## src/rtl/posit_field_extract.sv

```systemverilog
// posit_field_extract: two-stage registered decode stage after seed_lookup.
// Stage 1 captures sign, zero/NaR flags, exponent, fraction and the regime
// value k. Stage 2 forms the combined scale k*2^ES + e and the hidden-bit
// mantissa. Optional macro POSIT_FIELD_STATS_EN adds handshake counters
// (stat_count, stat_nar) with a synchronous clear input (stat_clr).
//
// Handshake: a word transfers on a port in any cycle where valid and ready
// are both high at the rising clock edge. A producer holds valid and data
// stable until the transfer; ready may depend combinationally on the
// downstream ready (in_ready follows out_ready with no bubble).
module posit_field_extract #(
    parameter int BITS    = 32,
    parameter int ES      = 2,
    parameter int SCALE_W = 10
) (
    input  logic                     clk,
    input  logic                     rst_n,
    input  logic                     in_valid,
    output logic                     in_ready,
    input  logic [BITS-1:0]          in_raw,
    input  logic [BITS-1:0]          in_seed,
    input  logic [BITS-1:0]          in_shifted,
    output logic                     out_valid,
    input  logic                     out_ready,
    output logic                     out_sign,
    output logic                     out_zero,
    output logic                     out_nar,
    output logic [SCALE_W-1:0]       out_scale,
    output logic [BITS-3-ES:0]       out_mant
`ifdef POSIT_FIELD_STATS_EN
    ,
    input  logic                     stat_clr,
    output logic [31:0]              stat_count,
    output logic [31:0]              stat_nar
`endif
);

    localparam int FRAC_W = BITS - 3 - ES;

    // Stage 1 registers
    logic               s1_valid;
    logic               s1_sign;
    logic               s1_zero;
    logic               s1_nar;
    logic [ES-1:0]      s1_exp;
    logic [FRAC_W-1:0]  s1_frac;
    logic [SCALE_W-1:0] s1_seed;

    // Stage 2 valid (data lives directly in the output registers)
    logic               s2_valid;

    // Flow control and input-side decode
    logic               s2_adv;
    logic               s1_adv;
    logic               raw_zero;
    logic               raw_nar;
    logic [SCALE_W-1:0] scale_calc;

    assign s2_adv    = !s2_valid || out_ready;
    assign s1_adv    = !s1_valid || s2_adv;
    assign in_ready  = s1_adv;
    assign out_valid = s2_valid;

    assign raw_zero  = (in_raw == '0);
    assign raw_nar   = (in_raw == {1'b1, {(BITS-1){1'b0}}});

    // Two's-complement add at SCALE_W: k shifted into the scale position plus
    // the unsigned exponent field.
    assign scale_calc = (s1_seed << ES) + {{(SCALE_W-ES){1'b0}}, s1_exp};

    // Stage 1: capture decoded fields from the upstream word
    always_ff @(posedge clk or negedge rst_n) begin
        if (!rst_n) begin
            s1_valid <= 1'b0;
            s1_sign  <= 1'b0;
            s1_zero  <= 1'b0;
            s1_nar   <= 1'b0;
            s1_exp   <= '0;
            s1_frac  <= '0;
            s1_seed  <= '0;
        end else if (s1_adv) begin
            s1_valid <= in_valid;
            s1_sign  <= in_raw[BITS-1] && !raw_nar;
            s1_zero  <= raw_zero;
            s1_nar   <= raw_nar;
            s1_exp   <= in_shifted[BITS-1 -: ES];
            s1_frac  <= in_shifted[BITS-1-ES -: FRAC_W];
            s1_seed  <= in_seed[SCALE_W-1:0];
        end
    end

    // Stage 2: form scale and mantissa, forcing both to zero for zero/NaR
    always_ff @(posedge clk or negedge rst_n) begin
        if (!rst_n) begin
            s2_valid  <= 1'b0;
            out_sign  <= 1'b0;
            out_zero  <= 1'b0;
            out_nar   <= 1'b0;
            out_scale <= '0;
            out_mant  <= '0;
        end else if (s2_adv) begin
            s2_valid <= s1_valid;
            out_sign <= s1_sign;
            out_zero <= s1_zero;
            out_nar  <= s1_nar;
            if (s1_zero || s1_nar) begin
                out_scale <= '0;
                out_mant  <= '0;
            end else begin
                out_scale <= scale_calc;
                out_mant  <= {1'b1, s1_frac};
            end
        end
    end

`ifdef POSIT_FIELD_STATS_EN
    logic out_hs;
    assign out_hs = s2_valid && out_ready;

    // Saturating handshake counters; clear wins over increment
    always_ff @(posedge clk or negedge rst_n) begin
        if (!rst_n) begin
            stat_count <= '0;
            stat_nar   <= '0;
        end else if (stat_clr) begin
            stat_count <= '0;
            stat_nar   <= '0;
        end else if (out_hs) begin
            if (stat_count != '1) stat_count <= stat_count + 32'd1;
            if (out_nar && (stat_nar != '1)) stat_nar <= stat_nar + 32'd1;
        end
    end
`endif

endmodule

```

## config.mk

```make
export PLATFORM = ihp-sg13g2
export DESIGN_NAME = posit_field_extract
export DESIGN_NICKNAME = d
export VERILOG_FILES = /design/src/rtl/posit_field_extract.sv
export SDC_FILE = /design/constraint.sdc
export NUM_CORES = 1
export LEC_CHECK = 0
export ABC_AREA = 0
export BUFFER_PORTS_ARGS = -buffer_cell sg13g2_buf_2
export CORE_ASPECT_RATIO = 0.6
export CORE_UTILIZATION = 26
export CTS_BUF_LIST = sg13g2_buf_8
export DETAILED_ROUTE_END_ITERATION = 10
export SLEW_MARGIN = 20
export SYNTH_ARGS = -nofsm -noshare
export SYNTH_HDL_FRONTEND = slang
export SYNTH_SLANG_ARGS = --single-unit
```

## constraint.sdc

```tcl
create_clock -name clk -period 1.8 [get_ports clk]
set_input_delay 0.54 -clock clk [delete_from_list [all_inputs] [get_ports clk]]
set_output_delay 0.54 -clock clk [all_outputs]
set_load 0.005 [all_outputs]
```

## ihp-sg13g2_excerpts/config.mk

```make
# From ihp-sg13g2/config.mk (excerpt)
# A value set with ?= is a default, which the design's own settings replace.
export DONT_USE_CELLS += \
sg13g2_lgcp_1 \
sg13g2_sighold \
sg13g2_slgcp_1 \
sg13g2_dfrbp_2
export IO_PLACER_V ?= Metal2
export IO_PLACER_H ?= Metal3
export CORE_MARGIN ?= 17.5
export PLACE_DENSITY ?= 0.65
export MIN_ROUTING_LAYER    ?= Metal2
export MAX_ROUTING_LAYER    ?= Metal5
```

## ihp-sg13g2_excerpts/tech.lef

```lef
# From ihp-sg13g2/lef/sg13g2_tech.lef (excerpt)
LAYER Metal1
  TYPE ROUTING ;
  DIRECTION HORIZONTAL ;
  PITCH 0.42 ;
  WIDTH 0.16 ;
END Metal1
LAYER Metal2
  TYPE ROUTING ;
  DIRECTION VERTICAL ;
  PITCH 0.48 ;
  WIDTH 0.20 ;
END Metal2
LAYER Metal3
  TYPE ROUTING ;
  DIRECTION HORIZONTAL ;
  PITCH 0.42 ;
  WIDTH 0.20 ;
END Metal3
LAYER Metal4
  TYPE ROUTING ;
  DIRECTION VERTICAL ;
  PITCH 0.48 ;
  WIDTH 0.20 ;
END Metal4
LAYER Metal5
  TYPE ROUTING ;
  DIRECTION HORIZONTAL ;
  PITCH 0.42 ;
  WIDTH 0.20 ;
END Metal5
# From ihp-sg13g2/lef/sg13g2_stdcell.lef (excerpt)
SITE CoreSite
  CLASS CORE ;
  SIZE 0.48 BY 3.78 ;
END CoreSite
```

## ihp-sg13g2_excerpts/setRC.tcl

```tcl
# From ihp-sg13g2/setRC.tcl (excerpt)
# kohm/um and pF/um, for estimates until the routed wires are extracted.
set_layer_rc -layer Metal2 -resistance 2.53519E-03 -capacitance 1.69121E-04
set_layer_rc -layer Metal3 -resistance 1.54329E-03 -capacitance 1.82832E-04
set_layer_rc -layer Metal4 -resistance 6.31424E-04 -capacitance 1.66454E-04
set_layer_rc -layer Metal5 -resistance 6.84051E-04 -capacitance 8.57431E-05
set_wire_rc -signal -resistance 2.07259E-03 -capacitance 1.73072E-04
set_wire_rc -clock -resistance 2.48603E-03 -capacitance 1.44812E-04
```

## ihp-sg13g2_excerpts/cells.lib

```liberty
/* An excerpt, not the whole library; the values are those that the flow read. Cells: for some kinds
   of gate, the type with the most instances after synthesis of run 1. Some cells of the worst setup
   path after layout of run 1 are included. Delay tables are given for some arcs of that path. The
   other tables are samples, cut to their first index points. Everything else is left out. */
/* ihp-sg13g2/lib/sg13g2_stdcell_typ_1p20V_25C.lib */
library (sg13g2_stdcell_typ_1p20V_25C) {
  delay_model : table_lookup;
  capacitive_load_unit (1,pf);
  leakage_power_unit : "1pW";
  time_unit : "1ns";
  voltage_unit : "1V";
  nom_temperature : 25;
  nom_voltage : 1.2;
  operating_conditions (sg13g2_stdcell_typ_1p20V_25C) {
    process : 1;
    temperature : 25;
    voltage : 1.2;
  }
  lu_table_template (TIMING_DELAY_7x7ds1) {
    variable_1 : input_net_transition;
    variable_2 : total_output_net_capacitance;
  }
  power_lut_template (passive_POWER_7x1ds1) {
    variable_1 : input_transition_time;
  }
  cell (sg13g2_a22oi_1) {
    area : 10.8486;
    cell_leakage_power : 138.865;
    pin (Y) {
      direction : "output";
      function : "!((A1*A2)+(B1*B2))";
    }
    pin (A1) {
      direction : "input";
      capacitance : 0.00310361;
    }
    pin (A2) {
      direction : "input";
      capacitance : 0.00309569;
    }
    pin (B1) {
      direction : "input";
      capacitance : 0.00303787;
    }
    pin (B2) {
      direction : "input";
      capacitance : 0.00301539;
    }
  }
  cell (sg13g2_dfrbpq_1) {
    area : 48.9888;
    cell_leakage_power : 510.516;
    pin (Q) {
      direction : "output";
      function : "IQ";
    }
    pin (CLK) {
      direction : "input";
      capacitance : 0.00276968;
      internal_power () {
        rise_power (passive_POWER_7x1ds1) {
          index_1 ("0.0186, 0.0966, 0.174");
          values ( \
            "0.0110468, 0.0106605, 0.0106869" \
          );
        }
      }
    }
    pin (D) {
      direction : "input";
      capacitance : 0.00141962;
    }
    pin (RESET_B) {
      direction : "input";
      capacitance : 0.00508666;
    }
    ff (IQ,IQN) {
      clear : "RESET_B'";
      clocked_on : "CLK";
      next_state : "D";
    }
  }
  cell (sg13g2_inv_1) {
    area : 5.4432;
    cell_leakage_power : 63.0032;
    pin (Y) {
      direction : "output";
      function : "!(A)";
    }
    pin (A) {
      direction : "input";
      capacitance : 0.00286745;
    }
  }
  cell (sg13g2_inv_4) {
    area : 10.8864;
    pin (Y) {
      direction : "output";
      function : "!(A)";
      timing () {
        related_pin : "A";
        timing_sense : negative_unate;
        timing_type : combinational;
        cell_fall (TIMING_DELAY_7x7ds1) {
          index_1 ("0.0186, 0.0966, 0.174, 0.3294, 0.6408, 1.263, 2.5074");
          index_2 ("0.001, 0.0936, 0.156, 0.2592, 0.432, 0.72, 1.2");
          values ( \
            "0.0162646, 0.0721143, 0.106943, 0.164463, 0.260761, 0.421334, 0.688736", \
            "0.0319803, 0.117677, 0.155566, 0.214491, 0.310953, 0.471342, 0.73874", \
            "0.0399339, 0.151627, 0.196367, 0.260684, 0.359729, 0.520436, 0.787565", \
            "0.0498548, 0.202455, 0.260076, 0.338028, 0.4494, 0.616963, 0.884761", \
            "0.0632911, 0.277363, 0.355427, 0.458509, 0.59727, 0.791468, 1.07765", \
            "0.0809626, 0.381209, 0.492814, 0.63427, 0.822692, 1.06998, 1.41155", \
            "0.10351, 0.516585, 0.67809, 0.883321, 1.14304, 1.48649, 1.93155" \
          );
        }
      }
    }
    pin (A) {
      direction : "input";
      capacitance : 0.0112211;
    }
  }
  cell (sg13g2_mux2_1) {
    area : 18.144;
    cell_leakage_power : 246.339;
    pin (X) {
      direction : "output";
      function : "(!S*A0)+(S*A1)";
    }
    pin (A0) {
      direction : "input";
      capacitance : 0.00278055;
    }
    pin (A1) {
      direction : "input";
      capacitance : 0.00288461;
    }
    pin (S) {
      direction : "input";
      capacitance : 0.00505031;
    }
  }
  cell (sg13g2_nor2b_2) {
    area : 12.7008;
    pin (Y) {
      direction : "output";
      function : "!(A+!B_N)";
      timing () {
        related_pin : "A";
        timing_sense : negative_unate;
        timing_type : combinational;
        cell_rise (TIMING_DELAY_7x7ds1) {
          index_1 ("0.0186, 0.0966, 0.174, 0.3294, 0.6408, 1.263, 2.5074");
          index_2 ("0.001, 0.0468, 0.078, 0.1296, 0.216, 0.36, 0.6");
          values ( \
            "0.0307219, 0.166918, 0.257092, 0.405377, 0.653767, 1.06762, 1.75655", \
            "0.0513053, 0.202243, 0.292557, 0.441398, 0.690123, 1.10406, 1.79484", \
            "0.0617032, 0.235822, 0.327424, 0.476224, 0.724669, 1.13937, 1.82792", \
            "0.0761514, 0.293664, 0.394833, 0.548381, 0.797729, 1.21153, 1.90119", \
            "0.0947806, 0.380969, 0.505954, 0.681406, 0.944173, 1.36145, 2.05083", \
            "0.118572, 0.500238, 0.662401, 0.883606, 1.19224, 1.64553, 2.34493", \
            "0.148311, 0.654464, 0.874507, 1.16672, 1.56439, 2.11179, 2.89584" \
          );
        }
      }
    }
    pin (A) {
      direction : "input";
      capacitance : 0.00567165;
    }
    pin (B_N) {
      direction : "input";
      capacitance : 0.00268047;
    }
  }
  cell (sg13g2_nor4_1) {
    area : 10.8864;
    cell_leakage_power : 99.7618;
    pin (Y) {
      direction : "output";
      function : "!(A+B+C+D)";
    }
    pin (A) {
      direction : "input";
      capacitance : 0.00298675;
    }
    pin (B) {
      direction : "input";
      capacitance : 0.003003;
    }
    pin (C) {
      direction : "input";
      capacitance : 0.00297233;
    }
    pin (D) {
      direction : "input";
      capacitance : 0.00283259;
    }
  }
}
```

Use of the excerpt's cells after synthesis of run 1.
Cells by type: dfrbpq_1 (number 83, total area 4066.1 um^2); mux2_1 (number 40, total area 725.8 um^2); inv_1 (number 38, total area 206.8 um^2); a22oi_1 (number 37, total area 401.4 um^2); nor4_1 (number 9, total area 98.0 um^2); nor2b_2 (number 1, total area 12.7 um^2); inv_4 (number 1, total area 10.9 um^2); other types (14) (number 27, total area 368.3 um^2); all cells (number 236, total area 5890.0 um^2).

Slew, load and delay along the final worst setup path of run 1. Loads are pin plus wire capacitance. Wire resistance can move a delay away from a plain table lookup.

Path kind: input -> output. Arrival at the input port: 0.5400 ns.

Arc by arc: buf_2 (timing arc A -> X, transitions fall -> fall, input wire delay 0.0000 ns, slew at the input 0.0001 ns, output load 0.0087 pF, arc delay 0.0626 ns, output arrival 0.6027 ns); nor2b_2 (timing arc A -> Y, transitions fall -> rise, input wire delay 0.0001 ns, slew at the input 0.0254 ns, output load 0.0125 pF, arc delay 0.0670 ns, output arrival 0.6698 ns); and2_1 (timing arc B -> X, transitions rise -> rise, input wire delay 0.0003 ns, slew at the input 0.0676 ns, output load 0.0149 pF, arc delay 0.1334 ns, output arrival 0.8034 ns); inv_4 (timing arc A -> Y, transitions rise -> fall, input wire delay 0.0001 ns, slew at the input 0.0715 ns, output load 0.0547 pF, arc delay 0.0703 ns, output arrival 0.8737 ns); buf_2 (timing arc A -> X, transitions fall -> fall, input wire delay 0.0010 ns, slew at the input 0.0583 ns, output load 0.0074 pF, arc delay 0.0882 ns, output arrival 0.9630 ns).

Arrival: 0.9630 ns. Required time: 1.2600 ns. Slack: 0.2970 ns.

==> results by group, run 1 <==
Status
  • Status: finished, violations left
  • Failing checks: fanout limit

Detailed routing
  • DRT iter0 DRCs: 115
  • Routed wire length: between 10,000 and 15,000 um
  • DRC viols: 0
  • Metal4 Wirelength: 78 um
  • Antenna Nets Post-Route: 0
  • Wl on Metal2: ~6700 um
  • Metal3 routed WL: between 5000 and 6000 um
  • WL/cell: 31.3 um
  • DRT Pass-1 Iters: 4
  • Vias/cell: between 5 and 6
  • Via count: 2,258

STA
  • Tmin final: ~1.5 ns
  • Pins over their fanout limit: 1
  • TNS Setup: 0 ns
  • Tcrit/Tclk final: 0.835
  • Final hold viol count: 0
  • Clk_skew: ~0.0034 ns
  • Relative slew slack: 0.903
  • Final Max Slew Viols: 0
  • RSZ-0062 raised after global routing: false
  • Worst slew pin tran: 0.244 ns
  • Setup violators final: 0
  • F_max: roughly 0.67 GHz

Min path
  • Min-Delay Path Class: flip-flop to flip-flop
  • Min-Delay Startpoint: s1_sign

Synthesis
  • Syn nets: 336
  • Register bit total from synthesis: 83
  • Gate count after technology mapping: 236
  • Top cell type by total area after synthesis: dfrbpq_1
  • Post-synthesis sequential area ratio: 0.690
  • Synthesized cell area: 5890 um^2
  • Synth area leaders: dfrbpq_1 69%, mux2_1 12%, a22oi_1 6.8%
  • Yosys top cell area share: 0.690
  • Ys Warns: 1
  • Mean Syn Cell Area: 25.0 um^2
  • Netlist cell types: 21

Critical path
  • CP Max Fanout: 7
  • FF-to-FF Start: out_valid
  • Worst EP required: 1.26 ns
  • Crit path launch type: primary input
  • Critical path launch point: out_ready
  • Arrival time worst endpoint: around 0.96 ns
  • Critical path type: primary input to output pin
  • Setup crit end kind: output pin

Placement
  • Post-Place Cells: approximately 380
  • Hpwl dp: between 10,000 and 15,000 um
  • GP Congestion: 0.515
  • Port bufs: ~120

Floorplanning
  • Die area: 34,800 um^2
  • Core area: roughly 22,000 um^2
  • Initial Utilization: 0.268
  • Ports: between 100 and 150
  • Die Y: around 150 um
  • Die width: ~230 um
  • Tap cells: 0
  • Core Rows: 30

Clock tree
  • Clk root buf: buf_8
  • Post-CTS setup buffer count: 0
  • Post-CTS Hold Fix Bufs: 0
  • Post_cts resized: 0
  • Clock slew at reported path FFs: roughly 0.030 ns
  • CTS Sinks: 83
  • TritonCTS Buffers: 17
  • Clk buf depth: 2
  • CTS tree: built
  • H-tree depth: 4
  • Clock Latency Late Sink: 0.23 ns

Finish
  • P&R area growth vs syn: 27.1%
  • Diodes inserted: 0
  • Ratio of cells with drive above 1 in the final layout: 0.348
  • Non-Filler Instances: just over 400
  • Final nets: ~500

GRT
  • Pin count of the biggest net entering global routing: 17
  • Number of global-route vias before repair: 2,610
  • Initial antenna violation count: 0
  • GR Overflow Total: 0
  • Tot GR Track Use: 0.0491
  • First-pass GRT wire length: 18,800 um

Power and ir drop
  • Leakage: between 900 and 1000 nW
  • P per Cell Area: approximately 580 nW/um^2
  • Peak VDD IR: 4.33 mV

Run
  • Max-cap violations: 0
final timing paths:
path | cells after the start | end | slack, ns
max | 5 | in_ready | 0.30
min in group asynchronous | 2 | out_scale[9] | 0.67
min | 2 | s1_sign | 0.30
max in group asynchronous | 3 | out_zero | 0.83
max reg2reg | 6 | s1_frac[5] | 0.58
min reg2reg | 2 | s1_sign | 0.30
through the flow:
stage | hold WS (ns) | setup slack (ns) | cell area [um^2] | power (mW) | util
final | 0.299 | 0.297 | 7490 | 4.36 | 0.340
after global placement | 0.273 | 0.173 | 7010 | 3.18 | 0.319
after global routing | 0.315 | 0.234 | 7490 | 4.55 | 0.340
after floorplan | 0.262 | 0.221 | 5890 | 2.96 | -
after detailed placement | 0.293 | 0.164 | 7010 | 3.20 | 0.319
after CTS | 0.297 | 0.265 | 7490 | 4.41 | 0.340
cell usage in the layout, fill, tap and decap left out, drive strengths merged, types with 2 or more instances in the layout:
| master | n |
|---|---|
| nor4 | 9 |
| mux2 | 40 |
| inv | 52 |
| buf | 173 |
| a21o | 3 |
| a22oi | 37 |
| o21ai | 2 |
| nor3 | 2 |
| nand4 | 2 |
| dfrbpq | 83 |
report_power, final:
part / total (mW) / switching [mW] / internal, mW
Combinational: 0.388 / 0.174 / 0.214
Clock: 1.20 / 0.489 / 0.709
Sequential: 2.78 / 0.0719 / 2.71
Total: 4.36 / 0.734 / 3.63
registers in the layout, indices dropped and copies added, names as in the netlist:
name,count
out_mant,28
out_nar,1
out_scale,10
out_sign,1
out_valid,1
out_zero,1
s1_exp,2
s1_frac,27
s1_nar,1
s1_seed,8
s1_sign,1
s1_valid,1
s1_zero,1
logic make-up after synthesis:
family          synth area share
compound gates            0.0777
mux                        0.123
simple gates              0.0327
buf+inv                   0.0761
flops                      0.690
critical path, cell delays in order:
cell     delay (ns)
buf_2          0.06
nor2b_2        0.07
and2_1         0.13
inv_4          0.07
buf_2          0.09
cell usage after synthesis:
library cell  instances
nor2b_2               1
buf_16                2
nor3_1                1
buf_4                 2
and2_1                1
nand2b_1              1
dfrbpq_1             83
o21ai_1               2
a22oi_1              37
nor3_2                1
nor4_1                9
buf_8                 2
nand4_1               2
or2_1                 1
buf_2                 3
nand2_1               1
inv_4                 1
buf_1                 5
inv_1                38
a21o_1                3
mux2_1               40
cell type report:
| type | instances | area, um^2 |
|---|---|---|
| Fill cell | 1418 | 14500 |
| Sequential cell | 83 | 4070 |
| Multi-Input combinational cell | 100 | 1380 |
| Timing Repair Buffer | 156 | 1350 |
| Clock buffer | 17 | 401 |
| Inverter | 39 | 218 |
| Clock inverter | 13 | 70.8 |
per-layer routing:
| metal | track usage | vias up | part of all wire |
|---|---|---|---|
| Metal1 | - | 1221 | - |
| Metal2 | 0.114 | 1017 | 0.53 |
| Metal3 | 0.0848 | 20 | 0.47 |
| Metal4 | 0 | 0 | 0.0061 |
| Metal5 | 0 | - | 0 |
No activity file was read; power rests on OpenSTA's default activity.
==> run 2: changes to the inputs <==
==> constraint.sdc (replaced) <==
create_clock -name clk -period 1.3 [get_ports clk]
set_input_delay 0.39 -clock clk [delete_from_list [all_inputs] [get_ports clk]]
set_output_delay 0.39 -clock clk [all_outputs]
set_load 0.005 [all_outputs]
==> results by group, run 2 (synthesis results as in run 1) <==
Status
  • Status: finished, violations left
  • Failing checks: fanout limit

GRT
  • Metal2 GRT Util: 0.112 (-0.00185)
  • Initial antenna violation count: 0 (unchanged)
  • First-pass GRT wire length: 19,400 um (+3.1%)
  • Number of global-route vias before repair: 2,657 (+1.8%)
  • GR Overflow Total: 0 (unchanged)
  • Gr busiest metal: Metal2
  • Pin count of the biggest net entering global routing: 17 (unchanged)
  • Tot GR Track Use: 0.0498 (+0.000690)
  • Metal3 Track Usage GR: 0.0888 (+0.00398)
  • Routing usage on Metal4: 0 (unchanged)

Clock tree
  • Clock slew at reported path FFs: 0.03 ns (about the same)
  • Post-CTS Hold Fix Bufs: 0 (unchanged)
  • Clk buf depth: 2 (unchanged)
  • CTS tree: built
  • TritonCTS Buffers: 17 (unchanged)
  • H-tree depth: 4 (unchanged)
  • Clk root buf: buf_8
  • Post_cts resized: 0 (unchanged)
  • Clock Latency Late Sink: 0.23 ns (about the same)
  • CTS Sinks: 83 (unchanged)
  • Post-CTS setup buffer count: 0 (unchanged)

STA
  • F_max: 0.830 GHz
  • Pins over their fanout limit: 1 (unchanged)
  • Hold Slack: 0.286 ns (-0.0131 ns)
  • Setup violators final: 0 (unchanged)
  • Relative slew slack: 0.913 (+0.0101)
  • Tcrit/Tclk final: 0.927
  • Worst slew pin tran: 0.219 ns (-0.0253 ns)
  • RSZ-0062 raised after global routing: false
  • Worst setup margin: 0.0951 ns (-0.202 ns)
  • Final hold viol count: 0 (unchanged)
  • Tmin final: 1.20 ns
  • Clk_skew: 0.00511 ns (+0.00171 ns)
  • TNS Setup: 0 ns (unchanged)
  • Final Max Slew Viols: 0 (unchanged)

Critical path
  • Setup crit end kind: output pin
  • Arrival time worst endpoint: 0.81 ns (-0.15 ns)
  • CP Max Fanout: 3 (-4)
  • Worst EP required: 0.91 ns (-0.35 ns)
  • Crit path launch type: flip-flop
  • Critical path type: flip-flop to output pin

Floorplanning
  • Initial Utilization: 0.268 (unchanged)
  • Core area: 22,000 um^2 (unchanged)
  • Die area: 34,800 um^2 (unchanged)
  • Ports: 143 (unchanged)
  • Core Rows: 30 (unchanged)
  • Tap cells: 0 (unchanged)
  • Die Y: 152 um (unchanged)
  • Die width: 229 um (unchanged)

Placement
  • Post-Place Cells: 378 (unchanged)
  • Port bufs: 115 (unchanged)
  • GP Congestion: 0.510 (-1.1%)
  • Hpwl dp: 10,100 um (+0.13%)
  • Worst slack, placed: -0.0168 ns (-0.181 ns)
  • Dpl cell area: 7080 um^2 (+0.93%)

Finish
  • Commonest non-fill, non-tap cell in the layout: buf_2
  • Final design instance area without fill: 7550 um^2 (+0.87%)
  • Largest register FFs: 28 (unchanged)
  • Fin util: 0.343 (+0.00297)
  • Top Registers: out_mant x28, s1_frac x27, out_scale x10
  • Most frequent cells in the layout: 129 x buf_2, 83 x dfrbpq_1, 51 x inv_1
  • Ratio of cells with drive above 1 in the final layout: 0.380 (+0.0319)
  • Non-Filler Instances: 408 (unchanged)
  • Top reg by flops: out_mant
  • Final nets: 497 (unchanged)
  • Diodes inserted: 0 (unchanged)
  • P&R area growth vs syn: 28.2%

Detailed routing
  • Routed wire length: 12,900 um (+1.1%)
  • Vias/cell: 5.72 (+3.3%)
  • Via count: 2,332 (+3.3%)
  • DRC viols: 0 (unchanged)
  • Antenna Nets Post-Route: 0 (unchanged)
  • DRT Pass-1 Iters: 4 (unchanged)
  • WL/cell: 31.6 um (+1.1%)
  • DRT iter0 DRCs: 103 (-10%)

Power and ir drop
  • Leakage: 949 nW (-0.11%)
  • Peak VDD IR: 12.7 mV (+190%)
  • P per Cell Area: 804 nW/um^2 (+38%)
  • Design Power: 6.07 mW (+39%)

Min path
  • Min-Delay Path Class: flip-flop to flip-flop

Run
  • Max-cap violations: 0 (unchanged)
[run 2: cell types whose count changed in the layout (fill, tap and decap cells not counted)]
cell,change
buf_2,+7
buf_8,+1
buf_1,-13
buf_4,+5
[run 2: cell type report]
type	count	area, um^2
timing repair buffer	156	1420
inverter	39	218
clock inverter	13	70.8
fill	1416	14400
multi-input combinational	100	1380
sequential	83	4070
clock buffer	17	401
[run 2: path summary, 6_finish.rpt]
| kind | from | endpoint | slack (ns) | cells after the start |
|---|---|---|---|---|
| worst min register to register | s1_sign | s1_sign | 0.29 | 2 |
| worst min-delay path | s1_sign | s1_sign | 0.29 | 2 |
| worst max register to register | out_valid | out_mant[11] | 0.25 | 7 |
| max in group asynchronous | rst_n | s1_frac[10] | 0.55 | 3 |
| min in group asynchronous | rst_n | s1_frac[18] | 0.42 | 1 |
| worst max-delay path | out_valid | in_ready | 0.1 | 4 |
[run 2: worst max-delay path, stage by stage, from the launching register on]
cell and delay (ns):
dfrbpq_1 0.18, nor2b_2 0.14, and2_1 0.14, inv_4 0.04, buf_2 0.09
[run 2: where the power goes]
part / switching, mW / internal [mW] / total [mW]
logic: 0.243 / 0.310 / 0.553
clock network: 0.689 / 0.982 / 1.67
registers: 0.0983 / 3.75 / 3.84
[run 2: per-layer routing]
metal   wire length (um)  vias up  share of wire
Metal5                 0        -              0
Metal3              6170        4           0.48
Metal4                 7        0        0.00054
Metal1                 -     1220              -
Metal2              6710     1108           0.52
==> run 3: changes to the inputs <==
--- a/config.mk
+++ b/config.mk
@@ -5,12 +5,16 @@
 export SDC_FILE = /design/constraint.sdc
 export NUM_CORES = 1
 export LEC_CHECK = 0
-export ABC_AREA = 0
+export ABC_AREA = 1
 export BUFFER_PORTS_ARGS = -buffer_cell sg13g2_buf_2
+export CELL_PAD_IN_SITES_DETAIL_PLACEMENT = 0
+export CELL_PAD_IN_SITES_GLOBAL_PLACEMENT = 2
 export CORE_ASPECT_RATIO = 0.6
 export CORE_UTILIZATION = 26
 export CTS_BUF_LIST = sg13g2_buf_8
 export DETAILED_ROUTE_END_ITERATION = 10
+export PLACE_DENSITY_LB_ADDON = 0.1
+export REMOVE_ABC_BUFFERS = 1
 export SLEW_MARGIN = 20
 export SYNTH_ARGS = -nofsm -noshare
 export SYNTH_HDL_FRONTEND = slang
==> results by group, run 3 <==
Status
  • Status: finished, violations left
  • Failing checks: fanout limit

Clock tree
  • H-tree depth: 4 (unchanged)
  • Clk root buf: buf_8
  • CTS tree: built
  • CTS Sinks: 83 (unchanged)
  • Post_cts resized: 0 (unchanged)
  • Clock slew at reported path FFs: 0.03 ns (about the same)
  • Clock Latency Late Sink: 0.23 ns (about the same)
  • TritonCTS Buffers: 17 (unchanged)
  • Clk buf depth: 2 (unchanged)

Power and ir drop
  • Design Power: 6.11 mW (+0.62%)
  • Sw Ratio: 0.179 (+0.00896)
  • Leakage: 1070 nW (+13%)
  • Register share of total power: 0.626 (-0.007)
  • P per Cell Area: 757 nW/um^2 (-5.8%)
  • P_sw: 1.09 mW (+5.9%)
  • Clk pwr share: 0.277 (+0.002)
  • Peak VDD IR: 8.96 mV (-30%)
  • Combinational Power Share: 0.097 (+0.006)
  • Internal Power: 5.01 mW (-0.47%)

Finish
  • Ratio of cells with drive above 1 in the final layout: 0.313 (-0.0671)
  • Final nets: 626 (+26%)
  • Most frequent cells in the layout: 129 x buf_2, 83 x dfrbpq_1, 65 x inv_1
  • Commonest non-fill, non-tap cell in the layout: buf_2
  • Diodes inserted: 0 (unchanged)
  • Top reg by flops: out_mant
  • P&R area growth vs syn: 24.1%
  • Non-Filler Instances: 537 (+32%)
  • Final design instance area without fill: 8070 um^2 (+6.8%)
  • Top Registers: out_mant x28, s1_frac x27, out_scale x10
  • Largest register FFs: 28 (unchanged)

STA
  • Relative slew slack: 0.919 (+0.00594)
  • Hold Slack: 0.287 ns (+0.000900 ns)
  • Worst slew pin tran: 0.204 ns (-0.0149 ns)
  • Tcrit/Tclk final: 0.941 (+0.0144)
  • Clk_skew: 0.00403 ns (-0.00108 ns)
  • TNS Setup: 0 ns (unchanged)
  • Pins over their fanout limit: 1 (unchanged)
  • Tmin final: 1.22 ns (+0.0187 ns)
  • F_max: 0.817 GHz (-1.5%)
  • Final hold viol count: 0 (unchanged)
  • Setup violators final: 0 (unchanged)
  • Final Max Slew Viols: 0 (unchanged)

GRT
  • Tot GR Track Use: 0.0499 (+0.0000756)
  • Number of global-route vias before repair: 3,071 (+16%)
  • Initial antenna violation count: 0 (unchanged)
  • GR Overflow Total: 0 (unchanged)
  • Pin count of the biggest net entering global routing: 17 (unchanged)
  • First-pass GRT wire length: 20,800 um (+7.2%)

Floorplanning
  • Ports: 143 (unchanged)
  • Core Rows: 32 (+6.7%)
  • Tap cells: 0 (unchanged)
  • Die width: 239 um (+4.3%)
  • Initial Utilization: 0.264 (-0.00390)
  • Die Y: 157 um (+3.9%)
  • Core area: 24,600 um^2 (+12%)
  • Die area: 37,700 um^2 (+8.3%)

Detailed routing
  • Metal3 routed WL: 6370 um (+3.2%)
  • DRC viols: 0 (unchanged)
  • Antenna Nets Post-Route: 0 (unchanged)
  • WL/cell: 25.0 um (-21%)
  • Via count: 2,696 (+16%)
  • Routed wire length: 13,500 um (+4.3%)
  • Wl on Metal2: 7080 um (+5.5%)
  • Vias/cell: 5.02 (-12%)
  • Metal4 Wirelength: 0 um (-100%)
  • DRT Pass-1 Iters: 3 (-1)
  • DRT iter0 DRCs: 82 (-20%)

Critical path
  • Critical path type: flip-flop to output pin
  • Arrival time worst endpoint: 0.83 ns (+0.02 ns)
  • Crit path launch type: flip-flop
  • Worst EP required: 0.91 ns (about the same)
  • CP Max Fanout: 4 (+1)
  • Setup crit end kind: output pin

Run
  • Max-cap violations: 0 (unchanged)

Synthesis
  • Most instantiated library cell after synthesis: dfrbpq_1
  • Ys Warns: 1 (unchanged)
  • Post-synth top flop: dfrbpq_1
  • Register bit total from synthesis: 83 (unchanged)
  • Gate count after technology mapping: 363 (+54%)
  • Synthesized cell area: 6500 um^2 (+10%)
  • Top post-synthesis cells by count: 83 x dfrbpq_1, 62 x nand2_1, 61 x nor2_1
  • Top cell type by total area after synthesis: dfrbpq_1
  • Post-synthesis sequential area ratio: 0.626 (-0.0647)
  • Yosys top cell area share: 0.626 (-0.0647)
  • Synth area leaders: dfrbpq_1 63%, nand2_1 6.9%, nor2_1 6.8%
  • Netlist cell types: 20 (-4.8%)
  • Mean Syn Cell Area: 17.9 um^2 (-28%)

Min path
  • Min-Delay Path Class: flip-flop to flip-flop

Placement
  • Dpl cell area: 7580 um^2 (+7.1%)
  • Port bufs: 115 (unchanged)
  • Post-Place Cells: 505 (+34%)
  • GP Congestion: 0.502 (-1.5%)
  • Hpwl dp: 10,800 um (+6.6%)
## run 3: area by class of cell
class                           count  area (um^2)
Inverter                           53          294
Fill cell                        1667        16500
Sequential cell                    83         4070
Clock buffer                       17          401
Multi-Input combinational cell    209         1760
Clock inverter                     13         70.8
Timing Repair Buffer              162         1480
## run 3: worst paths after layout
| check | startpoint | to | slack (ns) | cells past startpoint |
|---|---|---|---|---|
| worst min register to register | out_mant[8] | out_mant[8] | 0.29 | 2 |
| worst max-delay path | out_valid | in_ready | 0.08 | 5 |
| max in group asynchronous | rst_n | out_mant[13] | 0.49 | 3 |
| min in group asynchronous | rst_n | out_mant[1] | 0.40 | 1 |
| worst min-delay path | out_mant[8] | out_mant[8] | 0.29 | 2 |
| worst max register to register | out_valid | out_scale[2] | 0.21 | 7 |
## run 3: per-layer routing
| metal | vias up | GRT usage | share of wire |
|---|---|---|---|
| Metal1 | 1533 | - | - |
| Metal2 | 1163 | 0.115 | 0.53 |
| Metal3 | 0 | 0.0876 | 0.47 |
| Metal4 | 0 | 0 | 0 |
| Metal5 | - | 0 | 0 |
## run 3: critical path, cell delays in order, from the launching register on
cell and delay [ns]:
dfrbpq_1 0.18, nor2b_2 0.15, inv_4 0.05, nor2_2 0.09
inv_1 0.06, buf_2 0.08
## run 3: kinds of logic (layout without fill, tap and decap cells)
group / count (synthesis) / in the layout / synth area share
AOI/OAI and AO/OA: 76 / 76 / 0.114
buffers and inverters: 71 / 245 / 0.104
DFF: 83 / 83 / 0.626
muxes: 2 / 2 / 0.00558
and+or+nand+nor: 131 / 131 / 0.150
## run 3: power by group through the flow
stage	combinational (mW)	sequential, mW	clock, mW
floorplan	0.228	3.84	0
global placement	0.610	3.85	0
detailed placement	0.617	3.85	0
CTS	0.617	3.83	1.73
global route	0.684	3.85	1.85
finish	0.594	3.82	1.69
## run 3: per-stage QoR
stage	util	setup WS, ns
finish	0.328	0.0763
global placement	0.308	0.0377
detailed placement	0.308	0.00140
floorplan	-	-1.02
global route	0.328	-0.00494
CTS	0.327	0.0188
## run 3: repair_timing
item / in CTS / in global routing
hold buffers: 0 / 0
setup buffers: 0 / 2
setup endpoints to repair: 0 / 1
